==> config.mk <==
export PLATFORM = ihp-sg13g2
export DESIGN_NAME = port_req_scheduler
export DESIGN_NICKNAME = d
export VERILOG_FILES = /design/src/rtl/port_req_scheduler.sv
export SDC_FILE = /design/constraint.sdc
export NUM_CORES = 1
export LEC_CHECK = 0
export ABC_AREA = 1
export BUFFER_PORTS_ARGS = -buffer_cell sg13g2_buf_2
export CAP_MARGIN = 20
export CORE_UTILIZATION = 35
export DETAILED_ROUTE_END_ITERATION = 8
export PLACE_DENSITY = 0.57
export SYNTH_ARGS = -nofsm -noshare
export SYNTH_HDL_FRONTEND = slang
export SYNTH_SLANG_ARGS = --single-unit
==> constraint.sdc <==
create_clock -name clk -period 1.3 [get_ports clk]
set_input_delay 0.195 -clock clk [delete_from_list [all_inputs] [get_ports clk]]
set_output_delay 0.195 -clock clk [all_outputs]
set_load 0.1 [all_outputs]
==> src/rtl/port_req_scheduler.sv <==
// port_req_scheduler
//   Shares one single-ported memory array among three requester ports.
//   Each port owns a 1-deep pending register. An arbiter issues at most one
//   access per cycle to the array. Read data returns to the originating port
//   with a one-hot valid, three cycles after the request is presented.
//
// Ports
//   clk        rising-edge clock
//   reset_n    asynchronous active-low reset
//   req_valid  per-port request valid (bit p = port p)
//   req_we     per-port write enable (1 = write, 0 = read)
//   req_addr   per-port address, port p at [p*ADDR_W +: ADDR_W]
//   req_wdata  per-port write data, port p at [p*WIDTH +: WIDTH]
//   freeze     per-port backpressure (registered); upstream holds while high
//   mem_stall  memory unavailable this cycle; nothing is issued
//   mem_en     array access strobe
//   mem_we     array write enable
//   mem_addr   array address
//   mem_wdata  array write data
//   mem_rdata  array read data, valid the cycle after a read issue
//   rd_valid   one-hot read-return valid (registered)
//   rd_data    read-return data (registered, holds between returns)
//
// Build option
//   PORT_REQ_SCHED_FIXED_PRIO_EN: when defined, strict priority
//   port 0 > port 1 > port 2 replaces round-robin and no pointer is kept.

module port_req_scheduler #(
  parameter int WIDTH  = 8,
  parameter int ADDR_W = 6
) (
  input  logic                  clk,
  input  logic                  reset_n,
  input  logic [2:0]            req_valid,
  input  logic [2:0]            req_we,
  input  logic [3*ADDR_W-1:0]   req_addr,
  input  logic [3*WIDTH-1:0]    req_wdata,
  output logic [2:0]            freeze,
  input  logic                  mem_stall,
  output logic                  mem_en,
  output logic                  mem_we,
  output logic [ADDR_W-1:0]     mem_addr,
  output logic [WIDTH-1:0]      mem_wdata,
  input  logic [WIDTH-1:0]      mem_rdata,
  output logic [2:0]            rd_valid,
  output logic [WIDTH-1:0]      rd_data
);

  // Pending request registers, one per port.
  logic [2:0]        pending;
  logic [2:0]        pend_we;
  logic [ADDR_W-1:0] pend_addr  [3];
  logic [WIDTH-1:0]  pend_wdata [3];

  // Arbiter result.
  logic [2:0] grant;
  logic [1:0] grant_idx;
  logic       grant_any;

  // Read-return tag: which port the read issued last cycle belongs to.
  logic       tag_valid;
  logic [1:0] tag;

  // ---------------------------------------------------------------------
  // Capture / release of pending requests.
  // A granted port is always pending, so it can never also capture in the
  // same cycle; freeze therefore falls the cycle after the grant.
  // ---------------------------------------------------------------------
  always_ff @(posedge clk or negedge reset_n) begin
    if (!reset_n) begin
      pending <= '0;
      pend_we <= '0;
      for (int unsigned p = 0; p < 3; p++) begin
        pend_addr[p]  <= '0;
        pend_wdata[p] <= '0;
      end
    end else begin
      for (int unsigned p = 0; p < 3; p++) begin
        if (req_valid[p] && !pending[p]) begin
          pending[p]    <= 1'b1;
          pend_we[p]    <= req_we[p];
          pend_addr[p]  <= req_addr[p*ADDR_W +: ADDR_W];
          pend_wdata[p] <= req_wdata[p*WIDTH +: WIDTH];
        end else if (grant[p]) begin
          pending[p] <= 1'b0;
        end
      end
    end
  end

  always_comb freeze = pending;

  // ---------------------------------------------------------------------
  // Arbitration
  // ---------------------------------------------------------------------
`ifdef PORT_REQ_SCHED_FIXED_PRIO_EN

  always_comb begin
    grant     = '0;
    grant_idx = '0;
    if (!mem_stall) begin
      if (pending[0]) begin
        grant[0]  = 1'b1;
        grant_idx = 2'd0;
      end else if (pending[1]) begin
        grant[1]  = 1'b1;
        grant_idx = 2'd1;
      end else if (pending[2]) begin
        grant[2]  = 1'b1;
        grant_idx = 2'd2;
      end
    end
  end

`else

  // rr_ptr holds the last granted port; the search starts just after it.
  logic [1:0] rr_ptr;

  always_comb begin
    logic       found;
    logic [1:0] idx;
    grant     = '0;
    grant_idx = '0;
    found     = 1'b0;
    idx       = '0;
    if (!mem_stall) begin
      for (int unsigned k = 1; k <= 3; k++) begin
        idx = 2'((32'(rr_ptr) + k) % 3);
        if (!found && pending[idx]) begin
          found      = 1'b1;
          grant[idx] = 1'b1;
          grant_idx  = idx;
        end
      end
    end
  end

  always_ff @(posedge clk or negedge reset_n) begin
    if (!reset_n) begin
      rr_ptr <= 2'd2;
    end else if (grant_any) begin
      rr_ptr <= grant_idx;
    end
  end

`endif

  always_comb grant_any = |grant;

  // ---------------------------------------------------------------------
  // Memory request drive; all fields are zero when nothing is issued.
  // ---------------------------------------------------------------------
  always_comb begin
    mem_en    = grant_any;
    mem_we    = 1'b0;
    mem_addr  = '0;
    mem_wdata = '0;
    if (grant_any) begin
      mem_we    = pend_we[grant_idx];
      mem_addr  = pend_addr[grant_idx];
      mem_wdata = pend_wdata[grant_idx];
    end
  end

  // ---------------------------------------------------------------------
  // Read return path. Independent of mem_stall: a read already issued
  // always returns on schedule.
  // ---------------------------------------------------------------------
  always_ff @(posedge clk or negedge reset_n) begin
    if (!reset_n) begin
      tag_valid <= 1'b0;
      tag       <= '0;
      rd_valid  <= '0;
      rd_data   <= '0;
    end else begin
      tag_valid <= grant_any && !pend_we[grant_idx];
      tag       <= grant_idx;
      if (tag_valid) begin
        rd_valid <= 3'b001 << tag;
        rd_data  <= mem_rdata;
      end else begin
        rd_valid <= '0;
      end
    end
  end

endmodule

**Word level (Yosys, flattened, before mapping)**

Cells that the tools add are included.

- Magnitude comparators: 8
- Add/sub/neg operators: 3
- Shift operators: 1
- Bitwise logic cells: 3
- Reduce and logical (&&, ||, !) cells: 19
- Muxes and demuxes: 44
- Div/mod/pow operators: 3

Operators by type and width:

| cell | count |
|---|---|
| modulo 32 x 2 -> 32 bit (second input constant) | 3 |
| two-way mux 8 bit | 3 |
| two-way mux 3 bit | 7 |
| two-way mux 1 bit | 18 |
| two-way mux 6 bit | 3 |
| binary-select mux 8 bit (select 2 bit) | 1 |
| binary-select mux 6 bit (select 2 bit) | 1 |
| less-than comparator 2 x 3 -> 1 bit (second input constant) | 4 |
| logical AND 1 bit | 9 |
| binary-select mux 1 bit (select 2 bit) | 4 |
| two-way mux 2 bit | 4 |
| adder 2 x 2 -> 3 bit (second input constant) | 2 |
| demux 1 bit (select 2 bit) | 3 |
| greater-or-equal comparator 2 x 1 -> 1 bit (second input constant) | 3 |
| logical NOT 1 bit | 6 |
| bitwise OR 3 bit | 2 |
| nonzero test 2 bit | 3 |
| adder 2 x 1 -> 3 bit (second input constant) | 1 |
| greater-or-equal comparator 3 bit (second input constant) | 1 |
| NOT 2 -> 3 bit | 1 |
| OR reduction 3 bit | 1 |
| left shift 1 x 2 -> 3 bit (first input constant) | 1 |

- Bits in registers: 64
- Logic and storage cells: 98
- Input bits: 59
- Output and inout bits: 30

**Depth between registers and ports, before layout**

Gate-level depths: netlist of run 1.

- Depth after elaboration: 19
- Mapped depth: 14
- Mapped depth without buffers: 13

**Worst setup path before layout of run 1**

OpenSTA, ideal clock, no wires.

- Path kind: register to output
- Start: register pending[1] (netlist: freeze[1])
- End: output mem_we
- Buffers on the path: 0
- Cell stages (with the launch flop): 13
- Data arrival time: 2.189 ns
- Path slack: -1.084 ns
- Data required time: 1.105 ns
- Cell sequence: dfrbpq_1 inv_1 nor3_1 nor2_1 nand2_1 nand2_1 nor2_1 nor2b_1 nand2_1 nand2_1 inv_4 nor2_2 nor3_1

- Cells in the longest elaborated chain, start to end: 15
- Elaborated cells between the ends (all ways): 30
- Classes of those cells: mux: 23; bitwise: 2; reduce/logical: 5

Ends and longest elaborated chain:

| what | RTL line | RTL |
|---|---|---|
| from (decl) | 50 | `logic [2:0] pending;` |
| from (signal assigned) | 71 | `pending <= '0;` |
| from (signal, indexed assignment) | 80 | `pending[p] <= 1'b1;` |
| from (signal, indexed assignment) | 85 | `pending[p] <= 1'b0;` |
| binary-select mux 1 bit (select 2 bit) | 130 | `if (!found && pending[idx]) begin` |
| two-way mux 1 bit (implied by the code) | 130 |  |
| two-way mux 1 bit | 130 |  |
| two-way mux 1 bit | 127 | `if (!mem_stall) begin` |
| logical NOT 1 bit | 130 |  |
| logical AND 1 bit | 130 |  |
| two-way mux 1 bit | 130 |  |
| two-way mux 1 bit | 127 |  |
| logical NOT 1 bit | 130 |  |
| logical AND 1 bit | 130 |  |
| two-way mux 2 bit | 130 |  |
| two-way mux 2 bit | 127 |  |
| binary-select mux 1 bit (select 2 bit) | 160 | `mem_we = pend_we[grant_idx];` |
| two-way mux 1 bit (implied by the code) | 160 |  |
| two-way mux 1 bit * | 159 | `if (grant_any) begin` |
| to (decl) | 41 | `output logic mem_we,` |

Mark *: on every way between the ends. The rest lies on a longest branch, timed or not. The select of a mux whose other input is x is not followed.

**Worst setup path in the final report of run 1**

- Start: register rr_ptr[0]
- End: output mem_addr[5]

- Cells in the longest elaborated chain, start to end: 19
- Elaborated cells between the ends (all ways): 53
- Classes of those cells: add/sub: 3; div: 3; order compare: 6; mux: 30; bitwise: 3; reduce/logical: 8

Ends and longest elaborated chain:

| what | RTL line | RTL |
|---|---|---|
| from (decl) | 118 | `logic [1:0] rr_ptr;` |
| from (signal assigned) | 143 | `rr_ptr <= grant_idx;` |
| adder 2 x 1 -> 3 bit | 129 | `idx = 2'((32'(rr_ptr) + k) % 3);` |
| modulo 32 x 2 -> 32 bit | 129 |  |
| binary-select mux 1 bit (select 2 bit) | 130 |  |
| two-way mux 1 bit (implied by the code) | 130 |  |
| two-way mux 1 bit | 130 |  |
| two-way mux 1 bit | 127 |  |
| logical NOT 1 bit | 130 |  |
| logical AND 1 bit | 130 |  |
| [... 2 more ...] | n/a |  |
| logical NOT 1 bit | 130 |  |
| logical AND 1 bit | 130 |  |
| two-way mux 2 bit | 130 |  |
| two-way mux 2 bit | 127 |  |
| NOT 2 -> 3 bit (implied by the code) | 161 | `mem_addr = pend_addr[grant_idx];` |
| binary-select mux 6 bit (select 2 bit) | 161 |  |
| two-way mux 6 bit (implied by the code) (2 in series) | 161 |  |
| two-way mux 6 bit * | 159 |  |
| to (decl) | 42 | `output logic [ADDR_W-1:0] mem_addr,` |

Marked as above.

==> results by group, run 1 <==
Outcome
  – Status: finished, violations left
  – Failing checks: fanout limit, setup timing

Route
  – Metal3 routed WL: a little over 5000 µm
  – Vias: between 2000 and 2500
  – Wire per inst: 25.2 µm
  – DR DRC count: 0
  – Vias per cell: 5.21
  – First drt pass iteration count: 4
  – Drt total wl: between 10000 and 15000 µm
  – Routed length on Metal4: 99 µm
  – DR iter-0 viols: 87
  – Final ANT Viol Nets: 0
  – Metal2 WL: slightly above 6000 µm

Floorplan
  – Die height: between 150 and 200 µm
  – Taps Inserted: 0
  – Die width: about 160 µm
  – Core area: about 0.015 mm²
  – Num rows: 32
  – Starting Density: between 30 and 40%
  – Die ar.: around 0.026 mm²
  – IO Pins: roughly 90

Clock network
  – Skew-Pair Late Insertion Delay: between 300 and 400 ps
  – Clock-pin slew on the worst setup and hold paths: 30 ps
  – Root buffer cell: buf_4
  – H-tree depth: 4
  – CTS Buf Count: 17
  – CTS tree: done
  – CTS max path bufs: 2
  – Sink Count: 64

STA
  – RSZ-0062 raised after global routing: yes
  – Tmin final: 1880 ps
  – Max Clk Rate: 533 MHz
  – Setup TNS: -9030 ps
  – Final hold violations: 0
  – Final worst setup slack: -576 ps
  – Max-fanout violation count: 1
  – Slew @ Worst Pin: around 240 ps
  – Slew Limit Fails: 0
  – Final period util: 144%
  – Max Clock Skew: about 8 ps
  – Endpoints failing setup: 18
  – Worst hold slack: 51.5 ps
  – Worst rel slew slack: about 90%

Global route
  – Total Routing Usage GR: about 6.2%
  – Pin count of the biggest net entering global routing: 17
  – Grt total ovfl: 0
  – Initial antenna violation count: 0
  – Via count of the first global-routing pass: around 2700
  – First-pass GRT wire length: 17400 µm

Synth
  – Compound-Gate Fraction of Synth Area: less than 1%
  – Ys Warns: 1
  – Synth Area per Inst: between 15 and 20 µm²
  – Cells after synthesis: roughly 280
  – Xor/xnor share of the synthesized area: 0.266%
  – Yosys cell types: 21
  – Seq cells post-synth: between 60 and 70
  – Syn_nets: ~340
  – Largest family of logic cells by synthesized area: simple AND/OR/NAND/NOR gates
  – Mux contribution to synthesized area: around 17%
  – Sequential area share after synthesis: a little under three fifths
  – Fraction of the mapped netlist area in simple logic gates: 20.0%
  – Synth Cell Area: between 0.005 and 0.006 mm²

Worst setup path
  – Worst R2R Path Depth: 14
  – R2r setup slk: -80 ps
  – CP Launch Type: flop
  – Worst EP arrival: roughly 1700 ps
  – Worst setup EP type: primary output
  – Critical path class: reg -> out
  – Critical-path maximum fanout: 8
  – Critical path data required time: about 1100 ps

Layout
  – Nets: a little over 500
  – Final core utilization: 52.9%
  – Commonest non-fill, non-tap cell in the layout: buf_2
  – Fillers: between 800 and 900
  – Area Growth Syn to Fin: 45.7%
  – Antenna Cells: 0
  – Finished Layout Cells: between 400 and 500
  – Area of the multi-input gates: approximately 0.0022 mm²
  – Most frequent cells in the layout: buf_2 (83), buf_1 (65), dfrbpq_1 (59)
  – Fraction of layout cells with a size suffix above 1: approximately 37%
  – Register area: around 0.0031 mm²

Placement
  – Gpl congestion: between 0.5 and 0.6
  – IO buf count: between 80 and 90
  – HPWL Detailed: 9170 µm
  – Placed instance count: 415

Worst hold path
  – Hold Path Stages: 2
  – Hold crit path type: in -> reg

Run
  – Max Cap Viol: 0
-- sequential cells by signal (all words and copies together) (netlist names) --
signal      flops
rd_valid        3
pend_wdata     24
rd_data         8
tag             2
pend_addr      18
freeze          3
rr_ptr          2
pend_we         3
tag_valid       1
-- worst max-delay path: stages, from the launching register on --
cell and delay (ps):
dfrbpq_2 210, buf_2 90, nor2_2 80, nand2_1 70
nand2_1 50, nor2_2 40, nor2_2 70, nand3_1 90
nand2_2 50, nand2_2 100, buf_4 130, buf_1 80
nand2b_1 40, nand3_1 90, nand2_2 70, buf_16 90
-- synthesized netlist by cell type --
| cell | number | area share [%] |
|---|---|---|
| o21ai_1 | 2 | 0.33 |
| nand2b_1 | 28 | 4.6 |
| nor2_1 | 13 | 1.7 |
| nor4_1 | 1 | 0.20 |
| a21oi_1 | 3 | 0.50 |
| mux2_1 | 51 | 17 |
| xnor2_1 | 1 | 0.27 |
| nand2_2 | 3 | 0.60 |
| inv_1 | 13 | 1.3 |
| nand3b_1 | 1 | 0.23 |
| buf_1 | 6 | 0.80 |
| nand2_1 | 51 | 6.8 |
| nand3_1 | 22 | 3.7 |
| nor2b_1 | 3 | 0.50 |
| buf_2 | 2 | 0.33 |
| nor2_2 | 4 | 0.80 |
| and3_1 | 1 | 0.23 |
| buf_8 | 4 | 1.7 |
| inv_4 | 2 | 0.40 |
| nor3_1 | 4 | 0.66 |
| dfrbpq_1 | 64 | 57 |
-- kinds of logic (layout without fill, tap and decap cells) --
kind of cell,Yosys count,count (layout)
flops,64,64
xor+xnor,1,1
simple gates,131,131
compound gates,5,5
buf+inv,27,205
mux,51,51
-- through the flow --
stage / worst slack, ps / area [µm²]
floorplan: -409 / 5550
CTS: -565 / 7860
detailed placement: -291 / 7270
global placement: -269 / 7270
global route: -751 / 7960
finish: -576 / 7960
-- final timing paths --
check                             from       endpoint
max                          rr_ptr[0]    mem_addr[5]
min                        req_addr[0]  pend_addr[12]
max reg2reg                  rr_ptr[0]      tag_valid
min reg2reg                     tag[1]    rd_valid[0]
max in group asynchronous      reset_n  pend_wdata[1]
min in group asynchronous      reset_n   pend_addr[2]
-- routing by layer --
metal / track usage [%] / part of all wire (%)
Metal2: 14.7 / 54
Metal3: 10.7 / 45
Metal4: 0 / 0.86
Metal5: 0 / 0
-- layout make-up --
type | instances | share of cell area, %
repair buffers | 158 | 25.5
inverters | 15 | 1.30
clock buffers | 32 | 6.29
flip-flops and latches | 64 | 39.5
multi-input cells | 188 | 27.5
-- repair_timing --
action,4_1_cts,5_1_grt
setup endpoints to repair,21,23
hold buffers,0,0
resized for setup,12,13
pin swaps,15,4
setup buffers,7,5
Power of run 1 is left out: the tool's default activity adds up to more than one toggle a clock period on the data nets, which glitch-free logic cannot reach.
==> run 2, diff against run 1 <==
--- a/config.mk
+++ b/config.mk
@@ -10,2 +10,3 @@
 export CAP_MARGIN = 20
+export CORE_MARGIN = 20
 export CORE_UTILIZATION = 35
@@ -13,2 +14,3 @@
 export PLACE_DENSITY = 0.57
+export SLEW_MARGIN = 10
 export SYNTH_ARGS = -nofsm -noshare
==> constraint.sdc (replaced) <==
create_clock -name clk -period 1.3 [get_ports clk]
set_input_delay 0.13 -clock clk [delete_from_list [all_inputs] [get_ports clk]]
set_output_delay 0.13 -clock clk [all_outputs]
set_load 0.1 [all_outputs]
==> run 2 against run 1 <==
Compared with the run above:
- the run still ends with fanout limit, setup timing unresolved
- global-route usage shrank 0.16 points
- count of clock-buffer cells in the layout decreased by 2
- final area rose by 10%
- sequential share of layout area down 3.7 points
- routed wire length grew 2.6%
- largest cell class unchanged
==> results by group, run 2 (synthesis results as in run 1) <==
Outcome
  – Status: finished, violations left
  – Failing checks: fanout limit, setup timing

Global route
  – Grt total ovfl: 0
  – Initial antenna violation count: 0
  – Via count of the first global-routing pass: 2754
  – First-pass GRT wire length: ~18000 µm
  – Pin count of the biggest net entering global routing: 17
  – Total Routing Usage GR: roughly 6.1%

Route
  – Drt total wl: roughly 12000 µm
  – DR iter-0 viols: 90
  – Final ANT Viol Nets: 0
  – First drt pass iteration count: 4
  – Routed length on Metal4: between 150 and 200 µm
  – Wire per inst: ~24 µm
  – Vias per cell: approximately 5
  – Metal3 routed WL: 5070 µm
  – Metal2 WL: 6570 µm
  – Vias: 2541
  – DR DRC count: 0

Clock network
  – Sink Count: 64
  – Root buffer cell: buf_4
  – H-tree depth: 4
  – CTS Buf Count: 17
  – CTS tree: done
  – CTS max path bufs: 2
  – Skew-Pair Late Insertion Delay: approximately 340 ps
  – Clock-pin slew on the worst setup and hold paths: around 30 ps

STA
  – Max-fanout violation count: 1
  – Final worst setup slack: -521 ps
  – Setup TNS: -7950 ps
  – Max Clk Rate: approximately 550 MHz
  – Max Clock Skew: 5.77 ps
  – Slew @ Worst Pin: a little over 300 ps
  – Final hold violations: 0
  – Endpoints failing setup: 18
  – Tmin final: 1820 ps
  – Worst rel slew slack: between 80 and 90%
  – Slew Limit Fails: 0
  – RSZ-0062 raised after global routing: yes
  – Final period util: 140%

Floorplan
  – Core area: around 0.015 mm²
  – Die height: about 160 µm
  – Num rows: 32
  – Taps Inserted: 0
  – Die width: roughly 160 µm
  – IO Pins: a little under 90
  – Starting Density: 36.3%
  – Die ar.: about 0.027 mm²

Layout
  – Fraction of layout cells with a size suffix above 1: 33.1%
  – Max reg flops: 24
  – Finished Layout Cells: ~500
  – Most frequent cells in the layout: buf_2 (79), dfrbpq_1 (59), buf_1 (57)
  – Area of the multi-input gates: roughly 0.0022 mm²
  – Area Growth Syn to Fin: 61.0%
  – Nets: around 550
  – Antenna Cells: 0
  – Register area: between 0.003 and 0.004 mm²
  – Most flops, register: pend_wdata
  – Commonest non-fill, non-tap cell in the layout: buf_2
  – Fillers: 760
  – Biggest regs: pend_wdata x24, pend_addr x18, rd_data x8

Worst setup path
  – Most frequent CP cell: nand2_1
  – Critical-path maximum fanout: 7
  – Worst setup EP type: primary output
  – R2r setup slk: -90 ps
  – Critical path data required time: 1170 ps
  – Slowest stage cell, crit path: dfrbpq_2
  – Worst-path cell chain: xnor2_1, nor2_2, nor2_2, buf_1, nand3_1, nand2_1, nand2_1, nand2_1, nor2_1, nor3_2, buf_16
  – Worst EP arrival: 1690 ps
  – Max incr delay on CP: ~220 ps
  – Critical path class: reg -> out
  – CP Launch Type: flop

Placement
  – Gpl congestion: about 0.52
  – IO buf count: 88
  – Placed instance count: roughly 400
  – HPWL Detailed: 9080 µm

Run
  – Max Cap Viol: 0

Worst hold path
  – Hold crit path type: in -> async
run 2: cell types whose count changed in the layout (fill, tap and decap cells not counted), sizes merged:
cell / delta
dlygate4sd3: +53
buf: -9
run 2: metal layers:
metal	global-route usage, %	share of wire (%)	vias up
Metal5	0	0	-
Metal3	9.58	43	36
Metal1	-	-	1411
Metal4	0	1.3	0
Metal2	15.4	56	1094
run 2: what timing repair did:
action / in CTS / in global routing
hold endpoints to repair: 52 / 1
setup buffers: 2 / 5
setup endpoints to repair: 19 / 21
gates resized for setup: 7 / 12
pin swaps: 14 / 11
cloned: 0 / 0
hold buffers: 52 / 1
run 2: path summary, 6_finish.rpt:
check,from,end,depth (start not counted)
max,rr_ptr[1],mem_we,11
min,reset_n,pend_we[0],1
max reg2reg,rr_ptr[1],tag_valid,12
min reg2reg,tag[1],rd_valid[0],1
max in group asynchronous,reset_n,pend_addr[13],3
min in group clk,req_valid[2],freeze[2],3
run 2: metrics by stage:
| step | utilization, % | hold WS, ps | setup slack (ps) | instance area (µm²) |
|---|---|---|---|---|
| after floorplan | - | 227 | -344 | 5550 |
| after global placement | 48.5 | 239 | -175 | 7290 |
| after detailed placement | 48.5 | 241 | -225 | 7290 |
| after CTS | 57.6 | 4.39 | -509 | 8670 |
| after global routing | 58.5 | 5.96 | -660 | 8800 |
| final | 58.5 | 15.2 | -521 | 8800 |
run 2: critical path, delay by kind of cell, from the launching register on:
family / cells / cell delay [ps]
flops: 1 / 220
xor+xnor: 1 / 180
buf+inv: 2 / 230
simple gates: 8 / 720
run 2: cell type report:
class                           instances  area share, %
Multi-Input combinational cell        188           24.7
Sequential cell                        64           35.7
Inverter                               15           1.22
Clock buffer                           30           5.53
Timing Repair Buffer                  204           32.8
Power of run 2 is left out for the same reason.
==> run 3, diff against run 2 <==
Settings changed: SKIP_CTS_REPAIR_TIMING set to 1.
==> run 3 against run 2 <==
Compared with the run above:
- the run still ends with fanout limit, setup timing unresolved
- routed wire length grew 0.81%
- via count shrank 0.91%
- worst setup slack lost 29 ps
- worst hold slack gained 4.9 ps
- clock skew is essentially flat
- highest routed layer unchanged
- sequential share of layout area is essentially flat
- global-route usage shrank 0.19 points
- count of clock-buffer cells in the layout is the same
- critical path depth grew 2
- first-iteration DRC count shrank 21%
==> results by group, run 3 (synthesis results as in run 1) <==
Outcome
  – Status: finished, violations left
  – Failing checks: fanout limit, setup timing

STA
  – Max Clock Skew: about 6.1 ps
  – Max-fanout violation count: 1
  – Endpoints failing setup: 18
  – Max Clk Rate: ~540 MHz
  – Final worst setup slack: -549 ps
  – Setup TNS: -8530 ps
  – Tmin final: ~1800 ps
  – Worst rel slew slack: 87.4%
  – Slew @ Worst Pin: ~320 ps
  – Final hold violations: 0
  – Slew Limit Fails: 0
  – RSZ-0062 raised after global routing: yes
  – Final period util: 142%

Worst hold path
  – Hold crit path type: in -> async

Layout
  – Fraction of layout cells with a size suffix above 1: around 33%
  – Antenna Cells: 0
  – Commonest non-fill, non-tap cell in the layout: buf_2
  – Max reg flops: 24
  – Nets: roughly 550
  – Post-route cell area: between 0.008 and 0.009 mm²
  – Biggest regs: pend_wdata x24, pend_addr x18, rd_data x8
  – Most frequent cells in the layout: buf_2 (79), dfrbpq_1 (59), buf_1 (57)
  – Most flops, register: pend_wdata
  – Finished Layout Cells: ~500
  – Area Growth Syn to Fin: 60.9%

Worst setup path
  – CP Launch Type: flop
  – R2r endpoint: tag_valid
  – R2r setup slk: -110 ps
  – Max incr delay on CP: approximately 210 ps
  – CP top delay family: simple AND/OR/NAND/NOR gates
  – Worst EP arrival: around 1700 ps
  – Critical path class: reg -> out
  – Slowest stage cell, crit path: dfrbpq_2
  – Buf+Inv Stages, Crit Path: 3
  – Worst reg2reg path startpoint: rr_ptr[0]
  – Critical path data required time: roughly 1200 ps
  – Worst R2R Path Depth: 14
  – Critical-path maximum fanout: 8
  – Worst-path cell chain: xnor2_1, buf_1, nor2_1, nor2_1, nor2_2, nand3_1, nand2_2, nand2_2, nand2_2, buf_8, nand3_1, nand2_2, buf_16
  – Most frequent CP cell: nand2_2
  – Worst setup EP type: primary output

Floorplan
  – Die height: between 150 and 200 µm
  – IO Pins: 89
  – Taps Inserted: 0
  – Starting Density: a little over a third
  – Die ar.: approximately 0.027 mm²
  – Num rows: 32
  – Die width: approximately 160 µm
  – Core area: about 0.015 mm²

Route
  – DR DRC count: 0
  – Drt total wl: 11900 µm
  – First drt pass iteration count: 4
  – Vias per cell: around 5.0
  – Wire per inst: about 24 µm
  – DR iter-0 viols: ~70
  – Final ANT Viol Nets: 0
  – Vias: approximately 2500

Global route
  – Grt total ovfl: 0
  – Initial antenna violation count: 0
  – Pin count of the biggest net entering global routing: 17
  – First-pass GRT wire length: between 15000 and 20000 µm
  – Total Routing Usage GR: 5.89%
  – Via count of the first global-routing pass: around 2600

Placement
  – Gpl congestion: between 0.5 and 0.6
  – Placed instance count: just over 400
  – Cell Area, Placed: between 0.007 and 0.008 mm²
  – HPWL Detailed: ~9100 µm
  – IO buf count: 88

Clock network
  – CTS Buf Count: 17
  – Clock-pin slew on the worst setup and hold paths: around 30 ps
  – CTS tree: done
  – Sink Count: 64
  – Root buffer cell: buf_4
  – H-tree depth: 4
  – Skew-Pair Late Insertion Delay: about 330 ps
  – CTS max path bufs: 2

Run
  – Max Cap Viol: 0
==> run 3: layout make-up <==
cell class,count,area [µm²]
clock buffers,30,486
repair buffers,204,2880
fillers,769,6250
flip-flops and latches,64,3140
multi-input cells,188,2170
inverters,15,111
==> run 3: worst max-delay path by stage <==
stage | slack [ps] | cells past startpoint | startpoint | end
after floorplan | -340 | 11 | freeze[0] | mem_we
after global placement | -170 | 15 | rr_ptr[0] | mem_addr[5]
after detailed placement | -220 | 15 | rr_ptr[0] | mem_addr[5]
after CTS | -580 | 15 | rr_ptr[0] | mem_addr[5]
after global routing | -680 | 14 | rr_ptr[0] | mem_wdata[3]
final | -550 | 13 | rr_ptr[0] | mem_addr[0]
==> run 3: layer usage <==
layer / GRT usage, % / routed length [µm] / share of wire, % / vias up
Metal5: 0 / 0 / 0 / -
Metal1: - / - / - / 1408
Metal2: 14.5 / 6680 / 56 / 1091
Metal4: 0 / 78 / 0.66 / 0
Metal3: 9.64 / 5140 / 43 / 19
==> run 3: per-stage QoR <==
stage	hold WS, ps	utilization (%)	worst slack (ps)
2_1_floorplan	227	-	-344
3_3_place_gp	239	48.5	-175
3_5_place_dp	241	48.5	-225
4_1_cts	-37.4	51.7	-583
5_1_grt	10.1	58.5	-679
6_report	20.1	58.5	-549
Power of run 3 is left out for the same reason.
